===== config.mk =====
export PLATFORM = ihp-sg13g2
export DESIGN_NAME = paddle_ai_driver
export DESIGN_NICKNAME = d
export VERILOG_FILES = /design/src/rtl/pong_pkg.sv /design/src/rtl/lfsr8.sv /design/src/rtl/paddle_ai_driver.sv
export SDC_FILE = /design/constraint.sdc
export NUM_CORES = 1
export LEC_CHECK = 0
export ABC_AREA = 1
export ABC_CLOCK_PERIOD_IN_PS = 2600
export BUFFER_PORTS_ARGS = -buffer_cell sg13g2_buf_2
export CAP_MARGIN = 20
export CORE_MARGIN = 20
export CORE_UTILIZATION = 60
export DETAILED_ROUTE_END_ITERATION = 12
export PLACE_DENSITY = 0.95
export SYNTH_ARGS = -nofsm -noshare
export SYNTH_HDL_FRONTEND = slang
export SYNTH_SLANG_ARGS = --single-unit
export TNS_END_PERCENT = 30

===== constraint.sdc =====
create_clock -name game_clk -period 2.6 [get_ports game_clk]
set_input_delay 0.13 -clock game_clk [delete_from_list [all_inputs] [get_ports game_clk]]
set_output_delay 0.13 -clock game_clk [all_outputs]
set_load 0.05 [all_outputs]

===== src/rtl/pong_pkg.sv =====
// Shared types and defaults for the pong game blocks (ball, paddle, AI driver).
// Contents:
//   coord_t     - 10-bit screen coordinate
//   ai_state_t  - CPU opponent FSM state
//   DefYCenter  - vertical field centre in pixels
//   DefBallSize - ball edge length in pixels
//   DefLfsrSeed - aim-jitter LFSR reset seed
package pong_pkg;

  typedef logic [9:0] coord_t;

  typedef enum logic [1:0] {
    StIdle,
    StCenter,
    StWait,
    StTrack
  } ai_state_t;

  localparam int unsigned DefYCenter  = 240;
  localparam int unsigned DefBallSize = 8;
  localparam logic [7:0]  DefLfsrSeed = 8'hA5;

endpackage


===== src/rtl/lfsr8.sv =====
// 8-bit Fibonacci LFSR, polynomial x^8+x^6+x^5+x^4+1, steps every cycle.
// Ports:
//   game_clk - clock
//   reset    - synchronous, active-high; loads SEED
//   lfsr     - current register value
module lfsr8 #(
  parameter logic [7:0] SEED = 8'hA5
) (
  input  logic       game_clk,
  input  logic       reset,
  output logic [7:0] lfsr
);

  logic [7:0] lfsr_q;

  always_ff @(posedge game_clk) begin
    if (reset) begin
      lfsr_q <= SEED;
    end else begin
      lfsr_q <= {lfsr_q[6:0], lfsr_q[7] ^ lfsr_q[5] ^ lfsr_q[4] ^ lfsr_q[3]};
    end
  end

  assign lfsr = lfsr_q;

endmodule


===== src/rtl/paddle_ai_driver.sv =====
// CPU opponent: drives input_up/input_down for one paddle from ball state.
// Tracks the ball centre while it approaches (after a reaction delay) and
// returns the paddle to field centre while it recedes.
// Optional build macro PADDLE_AI_JITTER_EN: adds a random aim offset (-16..+15)
// latched from an 8-bit LFSR each time tracking starts.
// Ports:
//   game_clk      - game tick clock
//   reset         - synchronous, active-high
//   enable        - 1 = AI owns this paddle, 0 = outputs forced low
//   player        - 1 = left paddle, 0 = right paddle
//   ball_dir_left - 1 = ball moving toward smaller x
//   ball_y        - ball top edge
//   paddle_y      - current paddle top edge
//   height_paddle - paddle height in pixels
//   input_up      - registered move-up command
//   input_down    - registered move-down command
module paddle_ai_driver
  import pong_pkg::*;
#(
  parameter int unsigned REACT_TICKS = 8,
  parameter int unsigned DEAD_ZONE   = 4,
  parameter int unsigned MOVE_DIV    = 1,
  parameter int unsigned BALL_SIZE   = DefBallSize,
  parameter int unsigned Y_CENTER    = DefYCenter
) (
  input  logic       game_clk,
  input  logic       reset,
  input  logic       enable,
  input  logic       player,
  input  logic       ball_dir_left,
  input  coord_t     ball_y,
  input  coord_t     paddle_y,
  input  logic [7:0] height_paddle,
  output logic       input_up,
  output logic       input_down
);

  localparam int unsigned CntW = (REACT_TICKS > 0) ? $clog2(REACT_TICKS + 1) : 1;
  localparam int unsigned DivW = (MOVE_DIV > 1) ? $clog2(MOVE_DIV) : 1;

  ai_state_t        state_q, state_d;
  logic [CntW-1:0]  react_cnt_q, react_cnt_d;
  logic [DivW-1:0]  div_cnt_q, div_cnt_d;
  logic             up_q, up_d, down_q, down_d;
  logic signed [5:0] offset;

  logic                approaching;
  logic [10:0]         pc;
  logic signed [11:0]  target, err, dz;
  logic                want_up, want_down;

  assign approaching = player ? ball_dir_left : ~ball_dir_left;

`ifdef PADDLE_AI_JITTER_EN
  logic [7:0]        lfsr;
  logic signed [5:0] offset_q, offset_d;

  lfsr8 #(
    .SEED (DefLfsrSeed)
  ) u_lfsr8 (
    .game_clk (game_clk),
    .reset    (reset),
    .lfsr     (lfsr)
  );

  // Low five LFSR bits minus 16, wrapped in 6 bits, gives a signed -16..+15.
  always_comb begin
    offset_d = offset_q;
    if (state_q == StWait && state_d == StTrack) begin
      offset_d = 6'(lfsr & 8'h1F) - 6'd16;
    end
  end

  always_ff @(posedge game_clk) begin
    if (reset) begin
      offset_q <= '0;
    end else begin
      offset_q <= offset_d;
    end
  end

  assign offset = offset_q;
`else
  assign offset = '0;
`endif

  // Paddle centre and signed aim error.
  assign pc = {1'b0, paddle_y} + {3'b0, (height_paddle >> 1)};

  always_comb begin
    if (state_q == StTrack) begin
      target = $signed({2'b0, ball_y}) + $signed(12'(BALL_SIZE / 2))
             + $signed({{6{offset[5]}}, offset});
    end else begin
      target = $signed(12'(Y_CENTER));
    end
  end

  assign err       = target - $signed({1'b0, pc});
  assign dz        = $signed(12'(DEAD_ZONE));
  assign want_up   = err < -dz;
  assign want_down = err > dz;

  // State register; command outputs are registered alongside.
  always_ff @(posedge game_clk) begin
    if (reset) begin
      state_q     <= StIdle;
      react_cnt_q <= '0;
      div_cnt_q   <= '0;
      up_q        <= 1'b0;
      down_q      <= 1'b0;
    end else begin
      state_q     <= state_d;
      react_cnt_q <= react_cnt_d;
      div_cnt_q   <= div_cnt_d;
      up_q        <= up_d;
      down_q      <= down_d;
    end
  end

  // Next-state and counters.
  always_comb begin
    state_d     = state_q;
    react_cnt_d = react_cnt_q;
    div_cnt_d   = '0;
    if (!enable) begin
      state_d     = StIdle;
      react_cnt_d = '0;
    end else begin
      unique case (state_q)
        StIdle: state_d = StCenter;
        StCenter: begin
          if (approaching) begin
            state_d     = StWait;
            react_cnt_d = CntW'(REACT_TICKS);
          end
        end
        StWait: begin
          if (!approaching) begin
            state_d = StCenter;
          end else if (react_cnt_q == '0) begin
            state_d = StTrack;
          end else begin
            react_cnt_d = react_cnt_q - 1'b1;
          end
        end
        StTrack: begin
          if (!approaching) state_d = StCenter;
        end
        default: state_d = StIdle;
      endcase
    end
    // Throttle phase runs only while steering; held at 0 otherwise so the
    // first command after the reaction delay goes out immediately.
    if (state_q == StCenter || state_q == StTrack) begin
      div_cnt_d = (div_cnt_q == DivW'(MOVE_DIV - 1)) ? '0 : div_cnt_q + 1'b1;
    end
  end

  // Output decode.
  always_comb begin
    logic steer;
    steer  = enable && (state_q == StCenter || state_q == StTrack) && (div_cnt_q == '0);
    up_d   = steer && want_up;
    down_d = steer && want_down;
  end

  assign input_up   = up_q;
  assign input_down = down_q;

endmodule


# Yosys cells after proc, flatten, opt, wreduce, memory -nomap -nowiden
# Cells that the tools add are included.
# op_classes
addsub	5
order_cmp	2
n_eq_ne	8
muxes	11
n_bitwise	4
reduce_logical	12
# ops
cell	n
12-bit by 4-bit greater-than comparator with 1-bit output (second input constant)	1
12-bit by 3-bit less-than comparator with 1-bit output (second input constant)	1
12-bit two-way mux	1
4-bit two-way mux	3
12-bit subtractor	1
10-bit by 3-bit adder with 11-bit output (second input constant)	1
10-bit by 7-bit adder with 11-bit output	1
2-bit two-way mux	4
2-bit != test (second input constant)	4
2-bit case mux with 4 select lines	1
4-bit case mux with 2 select lines	1
2-bit equality test (second input constant)	2
1-bit logical AND	4
4-bit logical NOT	1
1-bit inverter	4
4-bit AND reduction	1
4-bit by 1-bit subtractor with 4-bit output (second input constant)	1
3-bit != test (second input constant)	1
3-bit AND reduction	1
3-bit OR reduction	1
2-bit by 1-bit equality test with 1-bit output (second input constant)	1
2-bit logical NOT	1
2-bit nonzero test	1
2-bit OR reduction	1
3 further kinds	3
# word_totals
reg_bits	9
inputBits	33
out_inout_bits	2
elab_cells	47

# Depth between registers and ports, before layout
# Gate-level depths: netlist of the first run.
# depth
depth_word	5
mapped_depth	22
ltp_nobuf	22

# Worst setup path after synthesis of the first run
# Ideal clock, no wire load.
# synth_path
path_type	in2reg
start	input port paddle_y[0]
end	register down_q (netlist: input_down)
setup_time_ns	0.124
arrival_time_ns	1.573
t_required_ns	2.476
path_slack_ns	0.903
path_stages	15
path_buffers	0
cell_sequence	nand2_2 o21ai_1 nand2_2 nand3_1 nand3_1 nand3_1 nand3_1 nand2_2 nand3_1 xnor2_1 xnor2_1 nand3_1 nand2_2 nand3_1 a21oi_1
# synth_between
elab_chain_cells	4
# synth_rtl
item	line	text
start: declaration	paddle_ai_driver.sv:32	input coord_t paddle_y,
10-bit by 7-bit adder with 11-bit output	paddle_ai_driver.sv:88	assign pc = {1'b0, paddle_y} + {3'b0, (height_paddle >> 1)};
12-bit subtractor	paddle_ai_driver.sv:99	assign err = target - $signed({1'b0, pc});
12-bit by 4-bit greater-than comparator with 1-bit output	paddle_ai_driver.sv:102	assign want_down = err > dz;
1-bit logical AND	paddle_ai_driver.sv:165	down_d = steer && want_down;
end signal: assignment	paddle_ai_driver.sv:117	down_q <= down_d;
end: declaration	paddle_ai_driver.sv:44	logic up_q, up_d, down_q, down_d;
# Every way passes these cells.
# A chain may end at the register's enable or synchronous reset.

# Worst setup path in the final report of the first run
# layout_path
start	register state_q[0]
end	register up_q (netlist: input_up)
# layout_between
elab_chain_cells	5
word_cells_on_any_way	9
classes_between	1 x add/sub; 1 x order compare; 2 x eq/ne; 1 x mux; 4 x reduce/logical
# layout_rtl
item	line	text
start: declaration	paddle_ai_driver.sv:41	ai_state_t state_q, state_d;
start signal: assignment	paddle_ai_driver.sv:107	state_q <= StIdle;
start signal: assignment	paddle_ai_driver.sv:113	state_q <= state_d;
2-bit equality test / 2-bit by 1-bit equality test with 1-bit output (equally long branches)	paddle_ai_driver.sv:91, paddle_ai_driver.sv:163	
12-bit two-way mux / 1-bit logical OR (equally long branches)	paddle_ai_driver.sv:91, paddle_ai_driver.sv:163	
12-bit subtractor / 1-bit logical AND (equally long branches)	paddle_ai_driver.sv:99, paddle_ai_driver.sv:163	
12-bit by 3-bit less-than comparator with 1-bit output / 1-bit logical AND (equally long branches)	paddle_ai_driver.sv:101, paddle_ai_driver.sv:163	
1-bit logical AND *	paddle_ai_driver.sv:164	up_d = steer && want_up;
end signal: assignment	paddle_ai_driver.sv:116	up_q <= up_d;
end: declaration	paddle_ai_driver.sv:44	
# Every way passes the cells marked *; elsewhere a longest branch is shown, timed or not.

==> results.json, run 1 <==
{
  "die_width_um": 104,
  "initial_core_util_pct": 63.2,
  "total_leakage_power_nw": 72.2,
  "viasPerCell": 4.88,
  "layout-drive-gt1-share_pct": 15.9,
  "hp-class": "in2reg",
  "rsz0062_at_grt": "false",
  "first_pass_iters": 4,
  "synth_top_area_share_pct": 21.3,
  "synth_common_cells": "71 x nand2_1, 36 x inv_1, 29 x nand3_1",
  "worstMarginPinSlew_ns": 0.188,
  "cts_buffer_depth": 2,
  "grt_busiest_layer": "Metal2",
  "nets": 324,
  "finalCritPeriodShare_pct": 76.1,
  "postCtsHoldBufs": 0,
  "antenna_found_initial": 0,
  "maxSlewHeadroom_pct": 92.5,
  "cts_tree": "built",
  "crit_chain": "nand2_2, inv_1, nand2_1, nand3_1, a21oi_1, o21ai_1, nand2_1, nand2_1, nand2_1, nand2_1, nand2_1, nand2_1, nand2_1, nand2_1, nand2b_1, nand2_1, nand2_1, nand2b_1, nand2_1, nor2_2, a21oi_2",
  "hold_depth": 4,
  "hold_viol": 0,
  "synth_ff_type": "dfrbpq_1",
  "clk_latency_ns": 0.16,
  "finalSetupViolCount": 0,
  "root_buffer": "buf_2",
  "fin_crit_ns": 1.98,
  "ios": 35,
  "drv_fanout": 0,
  "path_class": "reg2reg",
  "wl_metal4_um": 42,
  "yosysSeqAreaShare_pct": 18.2,
  "grt_pass1_wl_um": 7060,
  "ir_drop_mv": 1.50,
  "use_metal2_pct": 16.4,
  "portBuffers": 33,
  "fmax_ghz": 0.505,
  "setup_tns_ns": 0,
  "ys_seq_elements": 9,
  "rows": 16,
  "yosys-top-cells-area": "nand2_1 21%, dfrbpq_1 18%, nand3_1 11%",
  "arrival_ns": 2.02,
  "grt_pass1_vias": 1354,
  "critPathTopFamily": "simple AND/OR/NAND/NOR gates",
  "die_h_um": 104,
  "drtIter0Drc": 32,
  "required_ns": 2.64,
  "crit_path_frequent_cell": "nand2_1",
  "cp_num_buf_inv": 1,
  "gr-total-overflow": 0,
  "cellPowerDensity_mw_per_mm2": 139,
  "cts_max_level": 1,
  "drc": 0,
  "skew_ns": 0.00413,
  "drv_cap": 0,
  "worst-path-stages": 21,
  "drtAntennaViolNets": 0,
  "die-area_mm2": 0.0107,
  "metal3_length_um": 1550,
  "synth_warnings": 1,
  "drv_slew": 0,
  "p_total_w": 0.000391,
  "grt_util_all_layers_pct": 5.55,
  "nWellTaps": 0,
  "synth.distinct_cells": 20,
  "wl_per_cell_um": 13.8,
  "synth_top_cell_by_area": "nand2_1",
  "n_antenna_cell": 0,
  "status": "completed",
  "slowest_stage": "dfrbpq_1",
  "cts_setup_buffers": 0,
  "cts_resized": 0,
  "endpoint_kind": "flop",
  "synth_most_common_cell": "nand2_1",
  "core_mm2": 0.00383,
  "use_metal3_pct": 6.99,
  "start_kind": "flop",
  "use_metal4_pct": 0.0916,
  "synth.avg_cell_area_um2": 9.89,
  "wl_um": 4020,
  "crit_fanout": 8,
  "grt_start_max_net_pins": 9,
  "cts_sinks": 9,
  "synthCells": 245,
  "vias": 1414,
  "netlist_area_mm2": 0.00242,
  "routabilityCongestion": 0.525,
  "dp_hpwl_um": 3540,
  "reg2reg_depth": 21,
  "numCtsBuffers": 3,
  "slowest_delay_ns": 0.22,
  "syn2layout_area_growth_pct": 16.1,
  "drt-metal2-wl_um": 2430,
  "path_clk_slew_ns": 0.06
}
[registers in the layout (all words and copies together) (netlist names)]
signal	count
state_q	2
react_cnt_q	4
div_cnt_q	1
input_up	1
input_down	1
[final cells by class]
type | instances | area, um^2
Fill cell | 214 | 1020
Tie cell | 10 | 72.6
Multi-Input combinational cell | 198 | 1770
Clock inverter | 1 | 5.44
Sequential cell | 9 | 441
Timing Repair Buffer | 33 | 299
Inverter | 36 | 196
Clock buffer | 3 | 27.2
[path summary, 6_finish.rpt]
path | start | end | slack [ns]
max | state_q[0] | input_up | 0.62
min | reset | state_q[1] | 0.21
max reg2reg | state_q[0] | input_up | 0.62
min reg2reg | react_cnt_q[3] | react_cnt_q[3] | 0.31
[power by group]
group	total, W	switching, W	internal [W]
clock	0.0000530	0.0000289	0.0000240
combinational	0.000147	0.0000833	0.0000639
sequential	0.000191	0.00000133	0.000190
total	0.000391	0.000114	0.000278
[worst min-delay path: cells and delay by family]
family,cells,cell delay (ns)
simple gates,2,0.11
buf+inv,1,0.05
compound gates,1,0.04
[through the flow]
| stage | hold WS, ns | instances | worst slack (ns) | util [%] | instance area [um^2] |
|---|---|---|---|---|---|
| after floorplan | 0.274 | 253 | 0.903 | - | 2480 |
| after global placement | 0.292 | 286 | 0.642 | 72.5 | 2780 |
| after detailed placement | 0.299 | 286 | 0.610 | 72.5 | 2780 |
| after CTS | 0.206 | 290 | 0.601 | 73.4 | 2810 |
| after global routing | 0.224 | 290 | 0.327 | 73.4 | 2810 |
| final | 0.210 | 290 | 0.621 | 73.4 | 2810 |
[cells in the final DEF, fill, tap and decap left out, types with 9 or more instances in the layout]
cell type / netlist / final
nand2_1: 71 / 71
inv_1: 36 / 37
buf_2: 0 / 36
nand3_1: 29 / 29
nor2_1: 25 / 25
xnor2_1: 13 / 13
a21oi_1: 12 / 12
nand2b_1: 10 / 10
o21ai_1: 9 / 9
dfrbpq_1: 9 / 9
tiehi: 1 / 9
[logic make-up after synthesis]
group                     share of synthesized area (%)
buffers and inverters                              8.09
xor gates and xnor gates                           12.0
and+or+nand+nor                                    51.6
other                                             0.599
DFF                                                18.2
AOI/OAI and AO/OA                                  9.51
[routing by layer]
| metal | part of all wire, % | up-vias |
|---|---|---|
| Metal3 | 38 | 8 |
| Metal2 | 60 | 558 |
| Metal5 | 0 | - |
| Metal1 | - | 848 |
| Metal4 | 1.0 | 0 |
No activity file was read; power rests on OpenSTA's default activity.
==> run 2, diff against run 1 <==
--- a/config.mk
+++ b/config.mk
@@ -6,13 +6,13 @@
 export NUM_CORES = 1
 export LEC_CHECK = 0
 export ABC_AREA = 1
-export ABC_CLOCK_PERIOD_IN_PS = 2600
+export ABC_CLOCK_PERIOD_IN_PS = 1900
 export BUFFER_PORTS_ARGS = -buffer_cell sg13g2_buf_2
 export CAP_MARGIN = 20
 export CORE_MARGIN = 20
-export CORE_UTILIZATION = 60
+export CORE_UTILIZATION = 57
 export DETAILED_ROUTE_END_ITERATION = 12
-export PLACE_DENSITY = 0.95
+export PLACE_DENSITY = 0.91
 export SYNTH_ARGS = -nofsm -noshare
 export SYNTH_HDL_FRONTEND = slang
 export SYNTH_SLANG_ARGS = --single-unit
==> constraint.sdc (replaced) <==
create_clock -name game_clk -period 1.9 [get_ports game_clk]
set_input_delay 0.095 -clock game_clk [delete_from_list [all_inputs] [get_ports game_clk]]
set_output_delay 0.095 -clock game_clk [all_outputs]
set_load 0.05 [all_outputs]
==> results.json, run 2 (synthesis gave the netlist of run 1 again) <==
{
  "root_buffer": "buf_2",
  "dp_hpwl_um": 3630,
  "ios": 35,
  "finalCritPeriodShare_pct": 90.1,
  "wl_um": 4220,
  "arrival_ns": 1.75,
  "path_class": "reg2reg",
  "p_total_w": 0.000549,
  "drtIter0Drc": 37,
  "hold_viol": 0,
  "cts_sinks": 9,
  "worstHoldEndpoint": "react_cnt_q[3]",
  "cts_max_level": 1,
  "clk_latency_ns": 0.15,
  "reg2reg_depth": 20,
  "die_width_um": 105,
  "gr-total-overflow": 0,
  "worstReg2RegStart": "state_q[0]",
  "cellPowerDensity_mw_per_mm2": 190,
  "maxSlewHeadroom_pct": 92.2,
  "layout-drive-gt1-share_pct": 19.7,
  "path_clk_slew_ns": 0.06,
  "wl_metal4_um": 73,
  "first_pass_iters": 4,
  "vias": 1478,
  "grt_pass1_wl_um": 7200,
  "hold_depth": 4,
  "top_regs": "react_cnt_q (4), state_q (2)",
  "routabilityCongestion": 0.517,
  "nets": 329,
  "drtAntennaViolNets": 0,
  "regMostFlops": "react_cnt_q",
  "total_leakage_power_nw": 71.2,
  "status": "completed",
  "die_h_um": 105,
  "n_antenna_cell": 0,
  "final_common_cell": "nand2_1",
  "hold-worst-slack_ns": 0.177,
  "metal3_length_um": 1640,
  "worstMarginPinSlew_ns": 0.195,
  "finalSetupViolCount": 0,
  "drc": 0,
  "highest_layer": "Metal4",
  "required_ns": 1.94,
  "placedCellCount": 289,
  "skew_ns": 0.00456,
  "endpoint_kind": "flop",
  "fmax_ghz": 0.584,
  "instances_no_fill": 295,
  "mostFrequentLayoutCells": "65 x nand2_1, 36 x inv_1, 36 x buf_2, 29 x nand3_1, 24 x nor2_1",
  "nWellTaps": 0,
  "hold_start": "reset",
  "drv_cap": 0,
  "grt_pass1_vias": 1411,
  "rows": 16,
  "drv_slew": 0,
  "core_mm2": 0.00392,
  "numCtsBuffers": 3,
  "drt-metal2-wl_um": 2500,
  "syn2layout_area_growth_pct": 19.6,
  "fin_crit_ns": 1.71,
  "start_kind": "flop",
  "hp-class": "in2reg",
  "place_area_mm2": 0.00280,
  "grt_util_all_layers_pct": 5.58,
  "drv_fanout": 0,
  "crit_fanout": 4,
  "rr_endpoint": "input_down",
  "wl_per_cell_um": 14.3,
  "cts_tree": "built",
  "cts_buffer_depth": 2,
  "final_util_pct": 73.9,
  "final_area_mm2": 0.00290,
  "grt_start_max_net_pins": 8,
  "viasPerCell": 5.01,
  "ir_drop_mv": 1.44,
  "rrSetupSlack_ns": 0.19,
  "die-area_mm2": 0.0111,
  "antenna_found_initial": 0,
  "initial_core_util_pct": 61.8,
  "portBuffers": 33,
  "largest_reg_flops": 4
}
## run 2: cell types whose count changed in the layout (fill, tap and decap cells not counted), moves of 2 or more
cell,change
buf_1,+4
dfrbpq_1,-2
dfrbpq_2,+2
nand2_1,-6
nand2_2,+6
## run 2: routing by layer
metal	global-route usage (%)	vias to the layer above
Metal3	7.74	26
Metal4	0	0
Metal2	15.7	592
Metal5	0	-
Metal1	-	860
## run 2: timing repair
item,4_1_cts,5_1_grt
hold buffers,0,0
endpoints found under the setup margin,0,2
setup buffers,0,2
resized for setup,0,14
## run 2: how the worst max path moves through the flow
stage                     start          to  slack (ns)  cells past startpoint
floorplan            state_q[0]    input_up        0.23                     21
global placement     state_q[0]  input_down        0.09                     20
global route         state_q[0]  input_down       -0.02                     20
finish               state_q[0]  input_down        0.19                     20
CTS                  state_q[0]  input_down        0.02                     20
detailed placement  paddle_y[0]  input_down        0.04                     16
## run 2: area by class of cell
| class | instances | area (um^2) |
|---|---|---|
| Clock buffer | 3 | 27.2 |
| Inverter | 36 | 201 |
| Tie cell | 10 | 72.6 |
| Timing Repair Buffer | 38 | 343 |
| Clock inverter | 1 | 5.44 |
| Sequential cell | 9 | 445 |
| Fill cell | 233 | 1020 |
| Multi-Input combinational cell | 198 | 1800 |
## run 2: through the flow
step	TNS, ns	worst slack, ns
final	0	0.188
after global routing	-0.0161	-0.0161
after CTS	0	0.0161
after detailed placement	0	0.0430
after global placement	0	0.0884
after floorplan	0	0.225
## run 2: worst max-delay path, stage by stage (launching register included)
cell and delay, ns:
dfrbpq_2 0.21, nand2_2 0.07, inv_4 0.05, nand2_2 0.06, nand3_1 0.07, a21oi_2 0.07, o21ai_1 0.14, nand2_1 0.07
nand2_1 0.06, nand2_1 0.05, nand2_1 0.06, nand2_2 0.05, nand2_2 0.05, nand2_2 0.06, nand2_2 0.05, nand2b_1 0.06
nand2_1 0.05, nand2_1 0.09, xnor2_1 0.11, nor2_1 0.08, a21oi_1 0.07
## run 2: where the power goes
part           internal, W  switching (W)
combinational    0.0000917       0.000123
sequential        0.000260     0.00000168
clock            0.0000329      0.0000398
